Note: the PDK is modified. The flow below ran on ASAP7 with modified .lib files, in which the cells' delays, pin capacitances and power were randomly rescaled. The results are therefore not those of the original ASAP7. The other PDK files (.lef, .gds, wire RC) are unchanged.

===== src/rtl/sqrt_reconstruct.sv =====
// rtl/sqrt_reconstruct.sv - rebuilds a radicand from a root/remainder pair as Root*Root + Reminder
//
// Sequential shift-add multiplier with a start/Ready handshake. One operation takes WIDTH+1
// cycles from the accepting edge to the Ready pulse.
//
// Ports:
//   clk       rising-edge clock
//   rst       synchronous active-high reset
//   start     launch request, level-sampled while idle
//   Root      root operand, captured when start is accepted
//   Reminder  remainder operand, captured when start is accepted
//   Data      reconstructed radicand (2*WIDTH+1 bits), held until the next completion
//   Ready     one-cycle completion pulse
//   Busy      high whenever an operation is in flight
//   Expected  (SQRT_RECON_CHECK_EN only) reference radicand, captured with the operands
//   Match     (SQRT_RECON_CHECK_EN only) registered result==Expected, held with Data
//
// Optional feature macro: SQRT_RECON_CHECK_EN

module sqrt_reconstruct #(
  parameter int WIDTH = 16
) (
  input  logic               clk,
  input  logic               rst,
  input  logic               start,
  input  logic [WIDTH-1:0]   Root,
  input  logic [WIDTH-1:0]   Reminder,
`ifdef SQRT_RECON_CHECK_EN
  input  logic [2*WIDTH:0]   Expected,
  output logic               Match,
`endif
  output logic [2*WIDTH:0]   Data,
  output logic               Ready,
  output logic               Busy
);

  localparam int CW = (WIDTH > 1) ? $clog2(WIDTH) : 1;

  typedef enum logic [1:0] {
    IDLE = 2'd0,
    MUL  = 2'd1,
    ADD  = 2'd2,
    DONE = 2'd3
  } state_t;

  state_t state, state_nx;

  logic [2*WIDTH-1:0] acc;
  logic [2*WIDTH-1:0] mcand;
  logic [WIDTH-1:0]   mplier;
  logic [WIDTH-1:0]   rem_q;
  logic [CW-1:0]      cnt;
  logic [2*WIDTH:0]   sum;

  // Root^2 fits in 2*WIDTH bits; the extra bit absorbs the remainder carry.
  assign sum  = {1'b0, acc} + {{(WIDTH+1){1'b0}}, rem_q};
  assign Busy = (state != IDLE);

  always_ff @(posedge clk) begin
    if (rst) state <= IDLE;
    else     state <= state_nx;
  end

  always_comb begin
    state_nx = state;
    case (state)
      IDLE: if (start) state_nx = MUL;
      MUL:  if (cnt == CW'(WIDTH-1)) state_nx = ADD;
      ADD:  state_nx = DONE;
      DONE: state_nx = IDLE;
      default: state_nx = IDLE;
    endcase
  end

  always_ff @(posedge clk) begin
    if (rst) begin
      acc    <= '0;
      mcand  <= '0;
      mplier <= '0;
      rem_q  <= '0;
      cnt    <= '0;
      Data   <= '0;
      Ready  <= 1'b0;
    end else begin
      Ready <= (state == ADD);
      case (state)
        IDLE: begin
          if (start) begin
            mcand  <= {{WIDTH{1'b0}}, Root};
            mplier <= Root;
            rem_q  <= Reminder;
            acc    <= '0;
            cnt    <= '0;
          end
        end
        MUL: begin
          // LSB-first: multiplier shifts right while the multiplicand shifts left.
          if (mplier[0]) acc <= acc + mcand;
          mcand  <= mcand << 1;
          mplier <= mplier >> 1;
          cnt    <= cnt + 1'b1;
        end
        ADD: Data <= sum;
        default: ;
      endcase
    end
  end

`ifdef SQRT_RECON_CHECK_EN
  logic [2*WIDTH:0] exp_q;

  always_ff @(posedge clk) begin
    if (rst) begin
      exp_q <= '0;
      Match <= 1'b0;
    end else begin
      if (state == IDLE && start) exp_q <= Expected;
      if (state == ADD)           Match <= (sum == exp_q);
    end
  end
`endif

endmodule


===== config.mk =====
export PLATFORM = asap7
export DESIGN_NAME = sqrt_reconstruct
export DESIGN_NICKNAME = d
export VERILOG_FILES = /design/src/rtl/sqrt_reconstruct.sv
export SDC_FILE = /design/constraint.sdc
export NUM_CORES = 1
export LEC_CHECK = 0
export BC_NLDM_LIB_FILES = /design/modified/asap7sc7p5t_AO_RVT_FF_nldm_211120.lib /design/modified/asap7sc7p5t_INVBUF_RVT_FF_nldm_220122.lib /design/modified/asap7sc7p5t_OA_RVT_FF_nldm_211120.lib /design/modified/asap7sc7p5t_SIMPLE_RVT_FF_nldm_211120.lib /design/modified/asap7sc7p5t_SEQ_RVT_FF_nldm_220123.lib
export BUFFER_PORTS_ARGS = -buffer_cell BUFx2_ASAP7_75t_R
export CAP_MARGIN = 25
export CORE_MARGIN = 2.5
export CORE_UTILIZATION = 67
export CORNER = BC
export DETAILED_ROUTE_END_ITERATION = 8
export PLACE_DENSITY = 0.95
export SETUP_SLACK_MARGIN = 50.0
export SYNTH_ARGS = -nofsm -noshare
export SYNTH_HDL_FRONTEND = slang
export SYNTH_SLANG_ARGS = --single-unit

===== constraint.sdc =====
# times in ps, capacitances in fF
create_clock -name clk -period 720 [get_ports clk]
set_clock_uncertainty 5 [all_clocks]
set_input_delay 36 -clock clk [delete_from_list [all_inputs] [get_ports clk]]
set_output_delay 36 -clock clk [all_outputs]
set_load 2 [all_outputs]

===== asap7_excerpts/config.mk =====
# Some lines of asap7/config.mk
# A value set with ?= is a default, which the design's own settings replace.
export DONT_USE_CELLS          = *x1p*_ASAP7* *xp*_ASAP7*
export DONT_USE_CELLS          += SDF* ICG*
export MIN_ROUTING_LAYER       ?= M2
export MIN_CLK_ROUTING_LAYER   ?= M4
export MAX_ROUTING_LAYER       ?= M7

===== asap7_excerpts/tech.lef =====
# Some lines of asap7/lef/asap7_tech_1x_201209.lef
LAYER M1
  TYPE ROUTING ;
  DIRECTION VERTICAL ;
  PITCH 0.036 ;
  WIDTH 0.018 ;
END M1
LAYER M2
  TYPE ROUTING ;
  DIRECTION HORIZONTAL ;
  WIDTH 0.018 ;
  PITCH 0.045 0.036 ;
END M2
LAYER M3
  TYPE ROUTING ;
  DIRECTION VERTICAL ;
  PITCH 0.036 ;
  WIDTH 0.018 ;
END M3
LAYER M4
  TYPE ROUTING ;
  DIRECTION HORIZONTAL ;
  PITCH 0.048 ;
  WIDTH 0.024 ;
END M4
LAYER M5
  TYPE ROUTING ;
  DIRECTION VERTICAL ;
  PITCH 0.048 ;
  WIDTH 0.024 ;
END M5
LAYER M6
  TYPE ROUTING ;
  DIRECTION HORIZONTAL ;
  PITCH 0.064 ;
  WIDTH 0.032 ;
END M6
LAYER M7
  TYPE ROUTING ;
  DIRECTION VERTICAL ;
  PITCH 0.064 ;
  WIDTH 0.032 ;
  TYPE ROUTING ;
  DIRECTION VERTICAL ;
END M7
# Some lines of asap7/lef/asap7sc7p5t_28_R_1x_220121a.lef
SITE asap7sc7p5t
  CLASS CORE ;
  SIZE 0.054 BY 0.270 ;
END asap7sc7p5t

===== asap7_excerpts/setRC.tcl =====
# Some lines of asap7/setRC.tcl
# Resistance in kohm and capacitance in fF, per um of wire. Final timing uses extracted values instead.
set_layer_rc -layer M2 -resistance 4.62311E-02 -capacitance 1.84542E-01
set_layer_rc -layer M3 -resistance 3.63251E-02 -capacitance 1.53955E-01
set_layer_rc -layer M4 -resistance 2.03083E-02 -capacitance 1.89434E-01
set_layer_rc -layer M5 -resistance 1.93005E-02 -capacitance 1.71593E-01
set_layer_rc -layer M6 -resistance 1.18619E-02 -capacitance 1.76146E-01
set_layer_rc -layer M7 -resistance 1.25311E-02 -capacitance 1.47030E-01
set_wire_rc -signal -resistance 3.23151E-02 -capacitance 1.73323E-01
set_wire_rc -clock -resistance 5.13971E-02 -capacitance 1.44549E-01

===== asap7_excerpts/modified/cells.lib =====
/* Modified .lib (not the original ASAP7 values) */
/* An excerpt, not the whole library; the values are the modified ones that the flow read. Cells:
   for some kinds of gate, the type with the most instances after synthesis of run 1. Some cells of
   the worst setup path after synthesis of run 1 are included. Delay tables are given for some arcs
   of that path, cut to the rows and columns near its slews and loads. Of an arc's conditions, only
   those that set its delay on the path are kept. The other tables are samples, cut to their first
   index points. Units and nominal conditions, the same in each file, are given once. Everything
   else is left out. */
/* /design/modified/asap7sc7p5t_AO_RVT_FF_nldm_211120.lib (modified) */
library (asap7sc7p5t_AO_RVT_FF_nldm_211120) {
  delay_model : table_lookup;
  capacitive_load_unit (1,ff);
  leakage_power_unit : "1pW";
  time_unit : "1ps";
  voltage_unit : "1V";
  nom_voltage : 0.77;
  lu_table_template (delay_template_7x7_x1) {
    variable_1 : input_net_transition;
    variable_2 : total_output_net_capacitance;
  }
  cell (AO21x1_ASAP7_75t_R) {
    area : 0.08748;
    leakage_power () {
      value : 95.1375;
    }
    pin (Y) {
      direction : output;
      function : "(A1 * A2) + (B)";
      max_capacitance : 46.08;
    }
    pin (A1) {
      direction : input;
      capacitance : 0.644808;
    }
    pin (A2) {
      direction : input;
      capacitance : 0.65954;
    }
    pin (B) {
      direction : input;
      capacitance : 0.659842;
    }
  }
  cell (AOI21x1_ASAP7_75t_R) {
    area : 0.11664;
    pin (Y) {
      direction : output;
      function : "(!A1 * !B) + (!A2 * !B)";
      max_capacitance : 23.04;
      timing () {
        related_pin : "A2";
        timing_sense : negative_unate;
        timing_type : combinational;
        cell_rise (delay_template_7x7_x1) {
          index_1 ("5, 10");
          index_2 ("0.36, 0.72");
          values ( \
            "3.90523, 4.46981", \
            "4.58167, 5.17752" \
          );
        }
      }
    }
    pin (A1) {
      direction : input;
      capacitance : 1.28938;
    }
    pin (A2) {
      direction : input;
      capacitance : 1.13336;
    }
    pin (B) {
      direction : input;
      capacitance : 1.29128;
    }
  }
}
/* /design/modified/asap7sc7p5t_INVBUF_RVT_FF_nldm_220122.lib (modified) */
library (asap7sc7p5t_INVBUF_RVT_FF_nldm_211120) {
  lu_table_template (delay_template_7x7_x1) {
    variable_1 : input_net_transition;
    variable_2 : total_output_net_capacitance;
  }
  cell (BUFx2_ASAP7_75t_R) {
    area : 0.0729;
    leakage_power () {
      value : 128.728;
    }
    pin (Y) {
      direction : output;
      function : "A";
      max_capacitance : 92.16;
    }
    pin (A) {
      direction : input;
      capacitance : 0.755925;
    }
  }
  cell (BUFx6f_ASAP7_75t_R) {
    area : 0.1458;
    pin (Y) {
      direction : output;
      function : "A";
      max_capacitance : 184.32;
      timing () {
        related_pin : "A";
        timing_sense : positive_unate;
        timing_type : combinational;
        cell_fall (delay_template_7x7_x1) {
          index_1 ("5, 10, 20, 40");
          index_2 ("2.88, 5.76, 11.52");
          values ( \
            "12.8283, 14.6223, 17.6371", \
            "14.7016, 16.4825, 19.5195", \
            "18.0847, 19.8932, 22.8745", \
            "22.9402, 24.849, 27.9686" \
          );
        }
      }
    }
    pin (A) {
      direction : input;
      capacitance : 1.74644;
    }
  }
  cell (INVx1_ASAP7_75t_R) {
    area : 0.04374;
    leakage_power () {
      value : 71.7556;
    }
    pin (Y) {
      direction : output;
      function : "!A";
      max_capacitance : 46.08;
      timing () {
        related_pin : "A";
        timing_sense : negative_unate;
        timing_type : combinational;
        cell_rise (delay_template_7x7_x1) {
          index_1 ("10, 20, 40");
          index_2 ("2.88, 5.76");
          values ( \
            "14.0988, 22.6103", \
            "18.0032, 26.5192", \
            "24.0136, 34.2816" \
          );
        }
      }
    }
    pin (A) {
      direction : input;
      capacitance : 1.03925;
    }
  }
}
/* /design/modified/asap7sc7p5t_OA_RVT_FF_nldm_211120.lib (modified) */
library (asap7sc7p5t_OA_RVT_FF_nldm_211120) {
  lu_table_template (delay_template_7x7_x1) {
    variable_1 : input_net_transition;
    variable_2 : total_output_net_capacitance;
  }
  power_lut_template (power_template_7x7_x1) {
    variable_1 : input_transition_time;
    variable_2 : total_output_net_capacitance;
  }
  cell (OA211x2_ASAP7_75t_R) {
    area : 0.11664;
    leakage_power () {
      value : 109.87;
    }
    pin (Y) {
      direction : output;
      function : "(A1 * B * C) + (A2 * B * C)";
      max_capacitance : 92.16;
      internal_power () {
        related_pin : "C";
        when : "(!A1 * A2 * B)";
        rise_power (power_template_7x7_x1) {
          index_1 ("5, 10");
          index_2 ("1.44, 2.88");
          values ( \
            "0.166891, 0.171254", \
            "0.165343, 0.169559" \
          );
        }
      }
    }
    pin (A1) {
      direction : input;
      capacitance : 0.654811;
    }
    pin (A2) {
      direction : input;
      capacitance : 0.690207;
    }
    pin (B) {
      direction : input;
      capacitance : 0.528791;
    }
    pin (C) {
      direction : input;
      capacitance : 0.541186;
    }
  }
  cell (OA21x2_ASAP7_75t_R) {
    area : 0.10206;
    pin (Y) {
      direction : output;
      function : "(A1 * B) + (A2 * B)";
      max_capacitance : 92.16;
      timing () {
        related_pin : "A1";
        timing_sense : positive_unate;
        timing_type : combinational;
        cell_fall (delay_template_7x7_x1) {
          index_1 ("5, 10");
          index_2 ("1.44, 2.88");
          values ( \
            "14.7803, 16.9427", \
            "15.7084, 17.8664" \
          );
        }
      }
    }
    pin (A1) {
      direction : input;
      capacitance : 0.748212;
    }
    pin (A2) {
      direction : input;
      capacitance : 0.784673;
    }
    pin (B) {
      direction : input;
      capacitance : 0.769948;
    }
  }
}
/* /design/modified/asap7sc7p5t_SIMPLE_RVT_FF_nldm_211120.lib (modified) */
library (asap7sc7p5t_SIMPLE_RVT_FF_nldm_250407) {
  lu_table_template (delay_template_7x7) {
    variable_1 : input_net_transition;
    variable_2 : total_output_net_capacitance;
  }
  power_lut_template (power_template_7x7) {
    variable_1 : input_transition_time;
    variable_2 : total_output_net_capacitance;
  }
  cell (AND2x2_ASAP7_75t_R) {
    area : 0.08748;
    cell_leakage_power : 109.667;
    leakage_power () {
      value : 109.667;
    }
    pin (Y) {
      direction : output;
      function : "(A * B)";
      max_capacitance : 92.16;
      timing () {
        related_pin : "A";
        timing_sense : positive_unate;
        timing_type : combinational;
        cell_rise (delay_template_7x7) {
          index_1 ("5, 10, 20");
          index_2 ("1.44, 2.88, 5.76");
          values ( \
            "8.79588, 10.302, 12.9001", \
            "9.38298, 10.8877, 13.4823", \
            "10.4308, 11.9434, 14.5457" \
          );
        }
      }
    }
    pin (A) {
      direction : input;
      capacitance : 0.684288;
    }
    pin (B) {
      direction : input;
      capacitance : 0.698183;
    }
  }
  cell (FAx1_ASAP7_75t_R) {
    area : 0.20412;
    pin (CON) {
      direction : output;
      function : "(!A * !B) + (!A * !CI) + (!B * !CI)";
      max_capacitance : 46.08;
      timing () {
        related_pin : "A";
        timing_sense : negative_unate;
        timing_type : combinational;
        when : "(!B * CI)";
        cell_fall (delay_template_7x7) {
          index_1 ("20, 40, 80");
          index_2 ("1.44, 2.88");
          values ( \
            "15.6639, 20.9859", \
            "18.4888, 24.3391", \
            "22.5043, 29.4161" \
          );
        }
      }
    }
    pin (SN) {
      direction : output;
      function : "(A * B * !CI) + (A * !B * CI) + (!A * B * CI) + (!A * !B * !CI)";
      max_capacitance : 46.08;
    }
    pin (A) {
      direction : input;
      capacitance : 2.41107;
    }
    pin (B) {
      direction : input;
      capacitance : 2.64554;
    }
    pin (CI) {
      direction : input;
      capacitance : 1.94852;
    }
  }
  cell (MAJx2_ASAP7_75t_R) {
    area : 0.13122;
    cell_leakage_power : 193.279;
    leakage_power () {
      value : 193.279;
    }
    pin (Y) {
      direction : output;
      function : "(A * B) + (A * C) + (B * C)";
      max_capacitance : 92.16;
    }
    pin (A) {
      direction : input;
      capacitance : 0.778905;
    }
    pin (B) {
      direction : input;
      capacitance : 1.47583;
    }
    pin (C) {
      direction : input;
      capacitance : 1.27093;
    }
  }
  cell (NAND2x1_ASAP7_75t_R) {
    area : 0.08748;
    cell_leakage_power : 149.697;
    leakage_power () {
      value : 149.697;
    }
    pin (Y) {
      direction : output;
      function : "(!A) + (!B)";
      max_capacitance : 46.08;
      timing () {
        related_pin : "A";
        timing_sense : negative_unate;
        timing_type : combinational;
        cell_rise (delay_template_7x7) {
          index_1 ("5, 10");
          index_2 ("0.72, 1.44, 2.88");
          values ( \
            "7.057, 8.87905, 12.4209", \
            "8.54852, 10.3815, 13.9474" \
          );
        }
      }
      internal_power () {
        related_pin : "B";
        rise_power (power_template_7x7) {
          index_1 ("5, 10");
          index_2 ("0.72, 1.44, 2.88");
          values ( \
            "0.246042, 0.269004, 0.290013", \
            "0.224405, 0.244327, 0.267498" \
          );
        }
      }
    }
    pin (A) {
      direction : input;
      capacitance : 1.21925;
    }
    pin (B) {
      direction : input;
      capacitance : 1.22102;
    }
  }
  cell (NOR2x1_ASAP7_75t_R) {
    area : 0.08748;
    cell_leakage_power : 50.9189;
    leakage_power () {
      value : 50.9189;
    }
    pin (Y) {
      direction : output;
      function : "(!A * !B)";
      max_capacitance : 46.08;
      timing () {
        related_pin : "A";
        timing_sense : negative_unate;
        timing_type : combinational;
        cell_rise (delay_template_7x7) {
          index_1 ("5, 10");
          index_2 ("0.72, 1.44, 2.88");
          values ( \
            "5.35426, 6.84497, 9.76061", \
            "6.316, 7.85429, 10.7845" \
          );
        }
      }
    }
    pin (A) {
      direction : input;
      capacitance : 1.5579;
    }
    pin (B) {
      direction : input;
      capacitance : 1.57899;
    }
  }
  cell (OR3x1_ASAP7_75t_R) {
    area : 0.08748;
    cell_leakage_power : 117.947;
    leakage_power () {
      value : 117.947;
    }
    pin (Y) {
      direction : output;
      function : "(A) + (B) + (C)";
      max_capacitance : 46.08;
    }
    pin (A) {
      direction : input;
      capacitance : 0.974006;
    }
    pin (B) {
      direction : input;
      capacitance : 0.913649;
    }
    pin (C) {
      direction : input;
      capacitance : 0.962939;
    }
  }
  cell (OR5x1_ASAP7_75t_R) {
    area : 0.11664;
    pin (Y) {
      direction : output;
      function : "(A) + (B) + (C) + (D) + (E)";
      max_capacitance : 46.08;
      timing () {
        related_pin : "C";
        timing_sense : positive_unate;
        timing_type : combinational;
        cell_fall (delay_template_7x7) {
          index_1 ("10, 20");
          index_2 ("1.44, 2.88");
          values ( \
            "21.6689, 24.966", \
            "22.8157, 26.1113" \
          );
        }
      }
    }
    pin (A) {
      direction : input;
      capacitance : 0.845337;
    }
    pin (B) {
      direction : input;
      capacitance : 0.778492;
    }
    pin (C) {
      direction : input;
      capacitance : 0.775506;
    }
    pin (D) {
      direction : input;
      capacitance : 0.776111;
    }
    pin (E) {
      direction : input;
      capacitance : 0.836857;
    }
  }
  cell (XOR2x2_ASAP7_75t_R) {
    area : 0.16038;
    cell_leakage_power : 287.05;
    leakage_power () {
      value : 287.05;
    }
    pin (Y) {
      direction : output;
      function : "(A * !B) + (!A * B)";
      max_capacitance : 92.16;
      timing () {
        related_pin : "A";
        timing_sense : non_unate;
        timing_type : combinational;
        cell_rise (delay_template_7x7) {
          index_1 ("5, 10");
          index_2 ("1.44, 2.88");
          values ( \
            "15.4908, 17.2245", \
            "16.4748, 18.2112" \
          );
        }
      }
    }
    pin (A) {
      direction : input;
      capacitance : 1.13524;
    }
    pin (B) {
      direction : input;
      capacitance : 1.23318;
    }
  }
}
/* /design/modified/asap7sc7p5t_SEQ_RVT_FF_nldm_220123.lib (modified) */
library (asap7sc7p5t_SEQ_RVT_FF_nldm_220123) {
  lu_table_template (delay_template_7x7) {
    variable_1 : input_net_transition;
    variable_2 : total_output_net_capacitance;
  }
  power_lut_template (passive_power_template_7x1) {
    variable_1 : input_transition_time;
  }
  cell (DFFHQNx1_ASAP7_75t_R) {
    area : 0.2916;
    leakage_power () {
      value : 210.977;
    }
    pin (QN) {
      direction : output;
      function : "IQN";
      max_capacitance : 46.08;
      timing () {
        related_pin : "CLK";
        timing_sense : non_unate;
        timing_type : rising_edge;
        cell_fall (delay_template_7x7) {
          index_1 ("5, 10, 20");
          index_2 ("2.88, 5.76");
          values ( \
            "28.6802, 34.7936", \
            "29.7355, 35.8483", \
            "31.6054, 37.7201" \
          );
        }
      }
    }
    pin (CLK) {
      direction : input;
      capacitance : 0.574211;
      internal_power () {
        when : "(!D * !QN)";
        fall_power (passive_power_template_7x1) {
          index_1 ("5, 10");
          values ( \
            "0.656944, 0.651641" \
          );
        }
      }
    }
    pin (D) {
      direction : input;
      capacitance : 0.683485;
    }
    ff (IQN,IQNN) {
      clocked_on : "CLK";
      next_state : "!D";
    }
  }
}

# results with the modified .lib
==> Word level (Yosys, flattened, before mapping) <==
Cells that the tools add are included.
{ "op_classes": {"addsub": 3, "eq_ne": 7, "n_mux": 12, "n_reduce_logical": 7} }
{ "op_table": {"columns": ["operator", "count"], "rows": [
  ["32-bit one-hot mux with 2 select lines", 2],
  ["32-bit 2-to-1 mux", 3],
  ["32-bit by 16-bit adder with 33-bit output", 1],
  ["32-bit adder", 1],
  ["16-bit one-hot mux with 2 select lines", 1],
  ["16-bit 2-to-1 mux", 1],
  ["2-bit one-hot mux with 4 select lines", 1],
  ["4-bit one-hot mux with 2 select lines", 1],
  ["2-bit != test (second input constant)", 3],
  ["2-bit AND reduction", 3],
  ["4-bit by 1-bit adder with 4-bit output (second input constant)", 1],
  ["2-bit equality test (second input constant)", 2],
  ["4-bit equality test (second input constant)", 1],
  ["2-bit 2-to-1 mux", 2],
  ["4-bit 2-to-1 mux", 1],
  ["2-bit nonzero test", 2],
  ["3-bit AND reduction", 1],
  ["2-bit by 1-bit equality test with 1-bit output (second input constant)", 1],
  ["2-bit zero test", 1]
]} }
{ "totals": {"reg_bits": 136, "input_bits": 35, "output_inout_bits": 35, "word_cells": 37} }

==> Logic depth before layout (Yosys ltp) <==
Gate-level depths: netlist of run 1.
{ "depth": {"word_depth": 3, "depth_mapped": 12} }

==> Worst setup path before layout of run 1 <==
OpenSTA, ideal clock, no wires.
{ "synth_path": {"path_kind": "register to register", "start": "register acc[1]", "end": "register Data[32]", "setup_ps": 10.6, "t_arrival_ps": 241.5, "path_slack_ps": 462.9, "path_stages_with_launch": 12, "period_less_slack_ps": 257.1, "path_cell_list": "DFFHQNx1 INVx1 FAx1 MAJx2 MAJx2 OA21x2 OA21x2 OA211x2 BUFx6f OR5x1 OR4x1 AOI21x1"} }
{ "synth_via": {"elab_chain_cells": 1} }
{ "synth_lines": {"columns": ["element", "line", "rtl"], "rows": [
  ["start: declaration", "48", "logic [2*WIDTH-1:0] acc;"],
  ["start signal: assignment", "98", "if (mplier[0]) acc <= acc + mcand;"],
  ["32-bit by 16-bit adder with 33-bit output", "56", "assign sum = {1'b0, acc} + {{(WIDTH+1){1'b0}}, rem_q};"],
  ["end signal: assignment", "103", "ADD: Data <= sum;"],
  ["end: declaration", "32", "output logic [2*WIDTH:0] Data,"]
]} }
No other way between the ends.
A chain may end at the register's enable or synchronous reset.

==> Final worst setup path of run 1 <==
{ "layout_path": {"start": "register state[1]", "end": "register acc[12]"} }
{ "layout_via": {"elab_chain_cells": 3} }
{ "layout_lines": {"columns": ["element", "line", "rtl"], "rows": [
  ["start: declaration", "46", "state_t state, state_nx;"],
  ["start signal: assignment", "61", "else state <= state_nx;"],
  ["2-bit by 1-bit equality test with 1-bit output or 2-bit zero test (tied branches)", "86", "case (state)"],
  ["2-bit != test (no source line) or 2-bit nonzero test (tied branches)", null, null],
  ["3-bit AND reduction (no source line)", null, null]
]} }
Parallel ways exist; a longest one is shown, timed or not.

==> Use of the excerpt's cells after synthesis of run 1 <==
{ "synth_cells_by_type": {"columns": ["lib_cell", "count", "total_area_um2"], "rows": [
  ["DFFHQNx1", 136, 39.658],
  ["NAND2x1", 100, 8.748],
  ["BUFx2", 100, 7.290],
  ["INVx1", 96, 4.199],
  ["OA211x2", 76, 8.865],
  ["OA21x2", 63, 6.430],
  ["AO21x1", 57, 4.986],
  ["OR3x1", 55, 4.811],
  ["AND2x2", 51, 4.461],
  ["XOR2x2", 46, 7.377],
  ["NOR2x1", 38, 3.324],
  ["MAJx2", 35, 4.593],
  ["AOI21x1", 23, 2.683],
  ["OR5x1", 4, 0.467],
  ["FAx1", 2, 0.408],
  ["BUFx6f", 2, 0.292],
  ["types not in the excerpt (26)", 331, 43.492],
  ["total", 1215, 152.084]
]} }

==> Cell delays on the worst setup path before layout of run 1 <==
OpenSTA, ideal clock, no wires.
{ "synth_path_start": {"path_kind": "register to register", "launch_clk_at_ps": 0.0} }
{ "synth_arcs": {"columns": ["lib_cell", "arc", "edge_in_out", "input_transition_ps", "fanout", "load_cap_fF", "arc_delay_ps", "out_arrival_ps"], "rows": [
  ["DFFHQNx1", "CLK -> QN", "rise -> fall", 0.0, 6, 4.41, 30.9, 30.9],
  ["INVx1", "A -> Y", "fall -> rise", 22.0, 2, 4.82, 24.5, 55.4],
  ["FAx1", "A -> CON", "rise -> fall", 36.3, 2, 2.50, 22.2, 77.5],
  ["MAJx2", "C -> Y", "fall -> fall", 32.3, 1, 1.27, 22.8, 100.4],
  ["MAJx2", "C -> Y", "fall -> fall", 7.7, 2, 1.79, 18.8, 119.1],
  ["OA21x2", "A1 -> Y", "fall -> fall", 8.8, 2, 1.83, 16.1, 135.2],
  ["OA21x2", "A2 -> Y", "fall -> fall", 7.9, 4, 3.44, 18.2, 153.5],
  ["OA211x2", "A1 -> Y", "fall -> fall", 11.3, 1, 1.74, 21.1, 174.6],
  ["BUFx6f", "A -> Y", "fall -> fall", 10.5, 9, 9.38, 18.5, 193.1],
  ["OR5x1", "C -> Y", "fall -> fall", 12.5, 2, 2.88, 25.2, 218.4],
  ["OR4x1", "D -> Y", "fall -> fall", 14.5, 1, 1.13, 18.3, 236.7],
  ["AOI21x1", "A2 -> Y", "fall -> rise", 7.8, 1, 0.68, 4.8, 241.5]
]} }
{ "synth_capture": {"t_arrival_ps": 241.5, "required_time_ps": 704.4, "path_slack_ps": 462.9} }

# results with the modified .lib
==> key figures, run 1 <==
STA
  • Relative slew margins: 20.5%
  • Min setup slack post-route: 384 ps
  • Final Max Tran Viols: 0
  • Final min period: about 340 ps
  • Final setup vio count: 0
  • Setup TNS: 0 ps
  • Slew @ Worst Pin: roughly 250 ps
  • RSZ-0062 raised after global routing: no
  • Final Hold Viols: 0
  • FMAX: 2.97 GHz
  • Tcrit/Tclk final: between 40% and 50%

GRT
  • Largest net degree at the start of global routing: 61
  • Vias in the first global route: roughly 10,000
  • Tot GR Track Use: approximately a tenth
  • Total gr overflow: 0
  • First-pass GRT wire length: around 5400 um

Synthesis
  • Post-Syn Instances: 1,215
  • Top_reg_cell synth: DFFHQNx1
  • Synth Cell Area: 152 sq um
  • Yosys reg bits: 136
  • Yosys warns: 1
  • Seq/Total Area, Yosys: a little over a quarter
  • Synthesized Nets: approximately 1,300
  • Syn_area_per_cell: approximately 0.13 sq um
  • FFs w/ async S/R, synth: 0%
  • Yosys cell types: 42

Routing
  • Drt first pass iters: 4
  • Drc violations: 0
  • Vias/cell: 8.40
  • First DRT Iteration DRCs: between 400 and 500
  • M2 wire length: 1220 um
  • Antenna viol nets, final: 0
  • Total wire length: 3550 um
  • Routed wl M4: ~470 um
  • M3 wire length: 1760 um
  • Total number of vias: 11,800
  • DR WL/cell: 2.53 um

Layout
  • Share of cells above drive strength 1: 44.3%
  • Final net count: 1,318
  • # diodes: 0
  • Area Overhead vs Synth: 8.60%

Setup path
  • CP Capture Type: register
  • Slowest stage delay, CP: 81 ps
  • CP required: slightly below 800 ps
  • Setup crit start: state[1]
  • Critical R2R Launch: state[1]
  • Crit start category: register
  • Worst Path Buf+Inv: 1
  • CP delay by family, top: simple AND/OR/NAND/NOR gates
  • Crit path cell chain: INVx1 -> OR3x1 -> NAND2x1 -> OA21x2 -> NOR2x1 -> OA21x2
  • CP most frequent cell: OA21x2
  • Critical-path maximum fanout: 25
  • Arr. time, crit path: 405 ps
  • Crit path kind: reg -> reg
  • Slowest-stage cell, CP: NAND2x1

Clock network
  • CTS H-tree depth: 4
  • Worst skew pair latency: 80 ps
  • Clock slew at reported path FFs: 15 ps
  • Clock Sinks: about 140
  • CTS tree: done
  • TritonCTS buffer count: 17
  • Clk root buf: BUFx4
  • Clock tree buffer depth: 2

Floorplanning
  • I/O pin count: 70
  • Die area: 403 sq um
  • Die Height: ~20 um
  • Initial Util: 68.2%
  • Core Region: 223 sq um
  • Chip width: 20.1 um
  • Num rows: 55

Hold path
  • Hold path startpoint: Reminder[12]
  • Type of the worst min-delay path: in -> reg

Power and ir drop
  • P_int: approximately 0.52 mW
  • Pwr Density: 4860 nW/um^2
  • Clock power frac: 36.9%
  • Seq pwr share: 39.4%
  • Combinational share of power: 23.7%
  • Leakage: roughly 160 nW
  • Switching share of total power: a little over a third
  • Net switching power: 0.282 mW
  • Worst vdd ir: around 0.0023 V

Placed design
  • Post-placement setup slack: approximately 350 ps
  • HPWL Detailed: 2370 um
  • Number of buffers added on ports: 69
  • GPL Wtd Cong: 0.607

Run status
  • Outcome: completed

Job
  • Number of max-cap violations: 0
-- power groups by stage --
stage	clock network, mW	registers [mW]	logic (mW)
final	0.296	0.316	0.190
after global routing	0.305	0.318	0.196
after CTS	0.295	0.316	0.183
after detailed placement	0	0.324	0.176
after global placement	0	0.323	0.171
after floorplan	0	0.310	0.168
-- logic make-up (layout without fill, tap and decap cells) --
kind of cell               count (synthesis)  in the layout  share of synthesized area (%)
and+or+nand+nor                          397            397                           24.2
AOI/OAI and AO/OA                        351            351                           28.8
xor gates and xnor gates                  91             91                           9.62
buffers and inverters                    203            280                           8.03
adders and majority gates                 37             37                           3.29
DFF                                      136            136                           26.1
-- layer usage --
metal / up-vias / share of wire (%) / GRT usage [%]
M4: 102 / 13 / 2.98
M6: 0 / 0.028 / 0
M7: - / 0 / 0
M5: 2 / 2.9 / 2.15
M1: 4419 / - / -
M2: 6257 / 34 / 22.7
M3: 992 / 49 / 20.3
-- path summary, 6_finish.rpt --
check,slack (ps),end,depth (start not counted)
min reg2reg,21,mplier[3],1
min,3,rem_q[12],4
max,384,acc[12],6
max reg2reg,384,acc[12],6
-- flip-flops by register name, summed over array words and instances, names as in the netlist --
signal and count:
cnt 4, acc 32, Data 33, rem_q 16
mplier 16, mcand 32, Ready 1, state 2
-- layout make-up --
type / instances / area (sq um)
multi-input combinational: 876 / 100
fill: 921 / 57.8
sequential: 136 / 39.7
timing repair buffer: 154 / 12.3
clock buffer: 23 / 5.07
inverter: 96 / 4.21
tap: 110 / 3.21
clock inverter: 7 / 0.452
-- placed cells by master (no fill, tap or decap), drive strengths merged --
cell type | synthesis | final
OA222 | 2 | 2
OA22 | 10 | 10
AO221 | 10 | 10
AO22 | 3 | 3
OA211 | 76 | 76
AO32 | 12 | 12
AND3 | 36 | 36
OAI21 | 18 | 18
OA31 | 9 | 9
MAJ | 35 | 35
AND4 | 16 | 16
NAND3 | 6 | 6
OA21 | 63 | 63
AO21 | 57 | 57
OR2 | 42 | 42
AOI21 | 23 | 23
OAI22 | 19 | 19
OR3 | 56 | 56
AND5 | 5 | 5
AO31 | 2 | 2
OA221 | 2 | 2
XNOR2 | 45 | 45
FA | 2 | 2
AOI211 | 36 | 36
BUF | 107 | 177
INV | 96 | 103
AO222 | 1 | 1
AO211 | 4 | 4
XOR2 | 46 | 46
OR4 | 36 | 36
AOI221 | 1 | 1
NAND2 | 100 | 100
OR5 | 4 | 4
NOR3 | 7 | 7
AOI22 | 3 | 3
DFFHQN | 136 | 136
NOR2 | 38 | 38
AND2 | 51 | 51
-- repair_timing --
| action | in CTS | in global routing |
|---|---|---|
| hold endpoints to repair | 49 | 14 |
| hold buffers | 64 | 14 |
| endpoints found under the setup margin | 0 | 0 |
| setup buffers | 0 | 0 |
| gates resized for setup | 0 | 0 |
-- synthesized netlist by cell type, types with 3 or more instances --
cell	n	share of area, %
AND2x2	51	2.9
AND3x1	36	2.1
AND4x1	16	1.1
AND5x1	5	0.38
AO211x2	4	0.61
AO21x1	57	3.3
AO221x1	10	0.96
AO22x1	3	0.26
AO32x1	12	0.92
AOI211x1	36	4.1
AOI21x1	23	1.8
AOI22x1	3	0.29
BUFx2	100	4.8
BUFx3	5	0.29
DFFHQNx1	136	26
INVx1	96	2.8
MAJx2	35	3.0
NAND2x1	100	5.8
NAND3x1	6	0.63
NOR2x1	38	2.2
NOR3x1	7	0.74
OA211x2	76	5.8
OA21x2	63	4.2
OA22x2	10	0.96
OA31x2	9	1.3
OAI21x1	18	1.4
OAI22x1	19	1.8
OR2x2	42	2.4
OR3x1	55	3.2
OR4x1	36	2.4
OR5x1	4	0.31
XNOR2x2	43	4.5
XOR2x2	46	4.9
-- stage by stage --
stage / total power, mW / area (sq um) / utilization, % / cells / hold slack (ps)
6_report: 0.803 / 165 / 74.1 / 1402 / 2.71
3_5_place_dp: 0.500 / 153 / 68.8 / 1292 / 20.7
4_1_cts: 0.794 / 164 / 73.3 / 1386 / 0.527
3_3_place_gp: 0.494 / 153 / 68.5 / 1290 / 20.7
5_1_grt: 0.819 / 165 / 74.1 / 1402 / -0.145
2_1_floorplan: 0.478 / 152 / - / 1215 / 20.0
-- worst register-to-register path, stage delays in order (launching register included) --
cell,delay (ps)
DFFHQNx1,51
INVx1,78
OR3x1,62
NAND2x1,85
OA21x2,29
NOR2x1,6
OA21x2,16
Note: power is estimated with default switching activity, not from simulation.
==> run 2, diff against run 1 <==
--- a/config.mk
+++ b/config.mk
@@ -9,10 +9,10 @@
 export BUFFER_PORTS_ARGS = -buffer_cell BUFx2_ASAP7_75t_R
 export CAP_MARGIN = 25
 export CORE_MARGIN = 2.5
-export CORE_UTILIZATION = 67
+export CORE_UTILIZATION = 56
 export CORNER = BC
 export DETAILED_ROUTE_END_ITERATION = 8
-export PLACE_DENSITY = 0.95
+export PLACE_DENSITY = 0.91
 export SETUP_SLACK_MARGIN = 50.0
 export SYNTH_ARGS = -nofsm -noshare
 export SYNTH_HDL_FRONTEND = slang
==> constraint.sdc (replaced) <==
# times in ps, capacitances in fF
create_clock -name clk -period 295 [get_ports clk]
set_clock_uncertainty 5 [all_clocks]
set_input_delay 14.75 -clock clk [delete_from_list [all_inputs] [get_ports clk]]
set_output_delay 14.75 -clock clk [all_outputs]
set_load 2 [all_outputs]
# results with the modified .lib
==> run 2 against run 1 <==
Via count up 4.9%. Utilization down 10 points. Clock power rose to 2.7 times the previous value. Sequential power up 140%. Die area up 15%. Critical endpoint is now Data[32]. Highest routed layer is now M5.
==> key figures, run 2 (synthesized netlist as in run 1, its figures left out) <==
Setup path
  • CP Capture Type: register
  • CP required: 360 ps
  • Crit start category: register
  • Arr. time, crit path: 309 ps
  • Critical R2R Launch: rem_q[0]
  • Slowest stage delay, CP: approximately 38 ps
  • Crit path cell chain: NOR2x2 -> FAx1 -> MAJx2 -> MAJx2 -> OA21x2 -> OA21x2 -> OA211x2 -> OR5x1 -> OR4x1 -> AOI21x1
  • Slowest-stage cell, CP: DFFHQNx2
  • Setup crit start: rem_q[0]
  • Worst Path Buf+Inv: 0
  • Crit path kind: reg -> reg
  • CP delay by family, top: compound AO/OA/AOI/OAI gates
  • Critical-path maximum fanout: 8

Floorplanning
  • Die Height: ~21 um
  • Num rows: 60
  • I/O pin count: 70
  • Chip width: 21.5 um
  • Initial Util: between 50% and 60%
  • Core Region: 266 sq um
  • Die area: 461 sq um

Placed design
  • Post-placement setup slack: 42.5 ps
  • HPWL Detailed: 2490 um
  • GPL Wtd Cong: 0.560
  • Number of buffers added on ports: 69
  • Cell Count Post-Placement: 1,311
  • Dpl cell area: approximately 150 sq um

Clock network
  • Clock tree buffer depth: 2
  • Clock Sinks: 136
  • CTS tree: done
  • CTS H-tree depth: 4
  • TritonCTS buffer count: 17
  • Clock slew at reported path FFs: 18 ps
  • Clk root buf: BUFx4
  • Worst skew pair latency: 83 ps

STA
  • Setup TNS: 0 ps
  • FMAX: approximately 4 GHz
  • RSZ-0062 raised after global routing: yes
  • Min setup slack post-route: 51.2 ps
  • Slew @ Worst Pin: 309 ps
  • Final setup vio count: 0
  • Tcrit/Tclk final: 82.6%
  • Final Max Tran Viols: 0
  • Final Hold Viols: 0
  • Relative slew margins: 3.35%
  • Final min period: around 240 ps

GRT
  • Total gr overflow: 0
  • Vias in the first global route: about 11,000
  • Largest net degree at the start of global routing: 77
  • First-pass GRT wire length: 5580 um
  • Tot GR Track Use: 9.15%

Layout
  • Final Cell Area: 170 sq um
  • Share of cells above drive strength 1: 47.5%
  • Max FFs per register: 33
  • Fillers: 1,162
  • Area Overhead vs Synth: 12.0%
  • # diodes: 0
  • Largest reg by FF count: Data
  • Final net count: 1,379
  • Largest regs: Data (33), acc (32), mcand (32)
  • Post-route insts no fill: 1,475
  • Util after Layout: about 64%
  • Commonest non-fill, non-tap cell in the layout: BUFx2
  • Most frequent cells in the layout: BUFx2 (190), DFFHQNx1 (132), NAND2x1 (99), INVx1 (93), OA211x2 (76)

Routing
  • DR WL/cell: 2.47 um
  • Total number of vias: 12,300
  • Drc violations: 0
  • Drt first pass iters: 4
  • First DRT Iteration DRCs: 313
  • Antenna viol nets, final: 0
  • Total wire length: 3640 um
  • Vias/cell: 8.37

Hold path
  • Hold path startpoint: Root[9]
  • Type of the worst min-delay path: in -> reg

Power and ir drop
  • Seq pwr share: 37.3%
  • Leakage: 165 nW
  • P_int: 1.28 mW
  • Switching share of total power: 37.8%
  • Net switching power: around 0.78 mW
  • Combinational share of power: 23.7%
  • Pwr Density: about 12,000 nW/um^2
  • Worst vdd ir: 0.00871 V
  • Clock power frac: between 30% and 40%

Run status
  • Outcome: completed

Job
  • Number of max-cap violations: 0
-- run 2: layer usage --
layer | global-route usage [%] | wire length [um] | vias to the layer above | part of all wire, %
M7 | 0 | 0 | - | 0
M6 | 0 | 0 | 0 | 0
M5 | 2.14 | 101 | 0 | 2.8
M4 | 2.76 | 450 | 110 | 12
M3 | 19.1 | 1810 | 1041 | 50
M2 | 20.2 | 1280 | 6648 | 35
M1 | - | - | 4545 | -
-- run 2: worst min-delay path: cells and delay by family --
family	cells	cell delay, ps
AO/OA/AOI/OAI	2	19
buffers and inverters	4	54
AND/OR/NAND/NOR	1	7
-- run 2: path summary, 6_finish.rpt --
path                            slack [ps]  cells after the start        end
worst max-delay path                    51                     10   Data[32]
worst min-delay path                     1                      7  mplier[9]
worst max register to register          51                     10   Data[32]
worst min register to register          21                      1  mplier[9]
-- run 2: layout make-up --
| type | count | area [sq um] | share of cell area [%] |
|---|---|---|---|
| inverters | 96 | 4.26 | 2.50 |
| multi-input cells | 877 | 100 | 59.0 |
| clock inverters | 12 | 1.44 | 0.847 |
| well taps | 120 | 3.50 | 2.05 |
| flip-flops and latches | 136 | 39.7 | 23.3 |
| repair buffers | 214 | 16.2 | 9.54 |
| clock buffers | 20 | 4.68 | 2.75 |
-- run 2: what timing repair did --
item                                    4_1_cts  5_1_grt
gates cloned                                  0        1
setup buffers                                 7        3
gates resized for setup                       5        3
pin swaps                                     4        5
hold endpoints to repair                     74        2
endpoints found under the setup margin        4       10
hold buffers                                120        1
-- run 2: stage by stage --
stage	power [mW]	hold WS (ps)
after floorplan	1.17	20.0
after global placement	1.21	20.7
after detailed placement	1.22	20.8
after CTS	2.04	0.806
after global routing	2.10	0.740
final	2.06	1.11
-- run 2: power by group through the flow --
stage / Combinational, mW / Sequential (mW) / Clock, mW
floorplan: 0.409 / 0.758 / 0
global placement: 0.427 / 0.786 / 0
detailed placement: 0.433 / 0.787 / 0
CTS: 0.476 / 0.766 / 0.794
global route: 0.504 / 0.771 / 0.821
finish: 0.488 / 0.768 / 0.802
==> run 3, diff against run 2 <==
--- a/config.mk
+++ b/config.mk
@@ -5,6 +5,7 @@
 export SDC_FILE = /design/constraint.sdc
 export NUM_CORES = 1
 export LEC_CHECK = 0
+export ABC_AREA = 1
 export BC_NLDM_LIB_FILES = /design/modified/asap7sc7p5t_AO_RVT_FF_nldm_211120.lib /design/modified/asap7sc7p5t_INVBUF_RVT_FF_nldm_220122.lib /design/modified/asap7sc7p5t_OA_RVT_FF_nldm_211120.lib /design/modified/asap7sc7p5t_SIMPLE_RVT_FF_nldm_211120.lib /design/modified/asap7sc7p5t_SEQ_RVT_FF_nldm_220123.lib
 export BUFFER_PORTS_ARGS = -buffer_cell BUFx2_ASAP7_75t_R
 export CAP_MARGIN = 25
==> constraint.sdc (replaced) <==
# times in ps, capacitances in fF
create_clock -name clk -period 220 [get_ports clk]
set_clock_uncertainty 5 [all_clocks]
set_input_delay 11 -clock clk [delete_from_list [all_inputs] [get_ports clk]]
set_output_delay 11 -clock clk [all_outputs]
set_load 2 [all_outputs]
# results with the modified .lib
==> run 3 against run 2 <==
Worst setup slack worse by 21 ps. Utilization increased by 2.9 points. Non-clock buffer count is 49 higher. Final area is 0.80% higher. Critical path depth unchanged. Sequential share of layout area decreased by 0.10 points. Hold slack gained 8.4 ps. Critical path type unchanged. First-iteration DRC count fell by 14%. Routed wire length grew 6.1%.
==> key figures, run 3 <==
Power and ir drop
  • Worst vdd ir: between 0.007 and 0.008 V
  • Leakage: 170 nW
  • Final Power: 2.73 mW
  • Pwr Density: 15,900 nW/um^2

Floorplanning
  • Die Height: 21.2 um
  • Initial Util: 57.0%
  • Num rows: 59
  • Core Region: 256 sq um
  • I/O pin count: 70
  • Die area: 447 sq um
  • Chip width: 21.2 um

Setup path
  • CP required: a little under 300 ps
  • Critical-path maximum fanout: 5
  • Worst Path Buf+Inv: 3
  • CP delay by family, top: compound AO/OA/AOI/OAI gates
  • CP most frequent cell: AOI21x1
  • Crit start category: register
  • Slowest stage delay, CP: between 30 and 40 ps
  • Slowest-stage cell, CP: DFFHQNx2
  • Crit path cell chain: INVx2 -> FAx1 -> INVx1 -> NAND3x1 -> AOI21x1 -> AO21x2 -> BUFx3 -> OAI21x1 -> AOI21x1 -> OA21x2
  • Arr. time, crit path: around 260 ps
  • CP Capture Type: register
  • Crit path kind: reg -> reg

Routing
  • DR WL/cell: roughly 2.4 um
  • Total number of vias: 12,200
  • Total wire length: 3860 um
  • Drc violations: 0
  • Vias/cell: ~7.6
  • First DRT Iteration DRCs: 269
  • Antenna viol nets, final: 0
  • Drt first pass iters: 4

Layout
  • Commonest non-fill, non-tap cell in the layout: BUFx2
  • Largest regs: Data (33), acc (32), mcand (32)
  • Max FFs per register: 33
  • Area Overhead vs Synth: 17.5%
  • Most frequent cells in the layout: BUFx2 (219), AO21x1 (172), AND2x2 (167), AOI21x1 (153), DFFHQNx1 (122)
  • # diodes: 0
  • Share of cells above drive strength 1: roughly 46%
  • Largest reg by FF count: Data
  • Final net count: 1,507

Synthesis
  • Synthesized Nets: approximately 1,300
  • Top cell type by total area after synthesis: DFFHQNx1
  • Yosys reg bits: ~140
  • Synth area leaders: DFFHQNx1 (27%), AOI21x1 (12%), AO21x1 (11%)
  • Most frequent cell after synthesis: AO21x1
  • Top cells by count, synth: AO21x1 (178), AND2x2 (168), AOI21x1 (153), DFFHQNx1 (136), INVx1 (125)
  • Top_reg_cell synth: DFFHQNx1
  • Seq/Total Area, Yosys: between 20% and 30%
  • Post-Syn Instances: between 1,000 and 1,500
  • Yosys warns: 1
  • FFs w/ async S/R, synth: 0%
  • Yosys cell types: 36
  • Top-area cell type share of the netlist area: between 20 and 30%
  • Synth Cell Area: 146 sq um
  • Syn_area_per_cell: 0.117 sq um

STA
  • Relative slew margins: 60.2%
  • Final Max Tran Viols: 0
  • Tcrit/Tclk final: a little under nine tenths
  • FMAX: around 5.3 GHz
  • RSZ-0062 raised after global routing: yes
  • Min setup slack post-route: roughly 30 ps
  • Setup TNS: 0 ps
  • Final min period: about 190 ps
  • Slew @ Worst Pin: 127 ps
  • Final setup vio count: 0
  • Final Hold Viols: 0

Placed design
  • Post-placement setup slack: around 24 ps
  • HPWL Detailed: 2410 um
  • Number of buffers added on ports: around 70
  • GPL Wtd Cong: 0.605

GRT
  • Tot GR Track Use: 9.32%
  • Largest net degree at the start of global routing: 68
  • Total gr overflow: 0
  • Vias in the first global route: 10,800
  • First-pass GRT wire length: between 5000 and 6000 um

Run status
  • Outcome: completed

Clock network
  • Clk root buf: BUFx4
  • Clock tree buffer depth: 2
  • CTS H-tree depth: 4
  • TritonCTS buffer count: 17
  • CTS tree: done
  • Clock Sinks: between 100 and 150
  • Clock slew at reported path FFs: 18 ps
  • Worst skew pair latency: 81 ps

Hold path
  • Type of the worst min-delay path: in -> reg

Job
  • Number of max-cap violations: 0
run 3: power by group:
group          internal [mW]  switching, mW
clock network          0.463          0.552
registers              0.931         0.0823
logic                  0.314          0.387
total                   1.71           1.02
run 3: cell type report:
type / instances / area (sq um)
inverter: 130 / 5.96
fill: 993 / 84.7
timing repair inverter: 1 / 0.0583
clock inverter: 12 / 1.15
tap: 118 / 3.44
timing repair buffer: 263 / 20.8
clock buffer: 20 / 4.32
multi-input combinational: 921 / 96.1
sequential: 136 / 39.9
run 3: stage by stage:
| step | cells | util (%) | hold slack (ps) | cell area [sq um] |
|---|---|---|---|---|
| 6_report | 1601 | 67.0 | 9.56 | 172 |
| 5_1_grt | 1601 | 67.0 | 8.74 | 172 |
| 4_1_cts | 1582 | 66.0 | 0.112 | 169 |
| 3_5_place_dp | 1392 | 59.2 | 19.6 | 152 |
| 3_3_place_gp | 1392 | 59.2 | 19.5 | 152 |
| 2_1_floorplan | 1251 | - | 12.1 | 146 |
run 3: kinds of logic (layout without fill, tap and decap cells):
kind of cell,after synthesis,in the layout,share of synthesized area (%)
and+or+nand+nor,380,380,23.0
DFF,136,136,27.2
AOI/OAI and AO/OA,457,457,33.2
adders and majority gates,3,3,0.369
buffers and inverters,194,426,7.40
xor gates and xnor gates,81,81,8.89
run 3: path summary, 6_finish.rpt:
path	depth (start not counted)	startpoint	to	slack, ps
max	10	mcand[1]	acc[10]	30
min	7	Root[0]	mcand[0]	10
max reg2reg	10	mcand[1]	acc[10]	30
min reg2reg	1	Data[1]	Data[1]	21
run 3: routing by layer:
metal	part of all wire, %	up-vias	wire [um]	GRT usage [%]
M1	-	4561	-	-
M2	32	6510	1240	19.9
M3	53	1001	2050	20.3
M4	12	126	461	2.65
M5	2.7	4	104	1.87
M6	0.052	0	2	0
M7	0	-	0	0
run 3: repair_timing:
item                                    in CTS  in global routing
gates cloned                                 0                  3
hold endpoints to repair                   129                  3
setup buffers                               11                 13
pin swaps                                   13                 17
endpoints found under the setup margin      44                 88
gates resized for setup                     17                 29
hold buffers                               147                  3
run 3: worst min-delay path, cell delays in order:
cell and delay, ps:
BUFx2 12, BUFx2 14, BUFx2 14, BUFx2 15, BUFx2 16, AO22x1 10, AND2x2 9
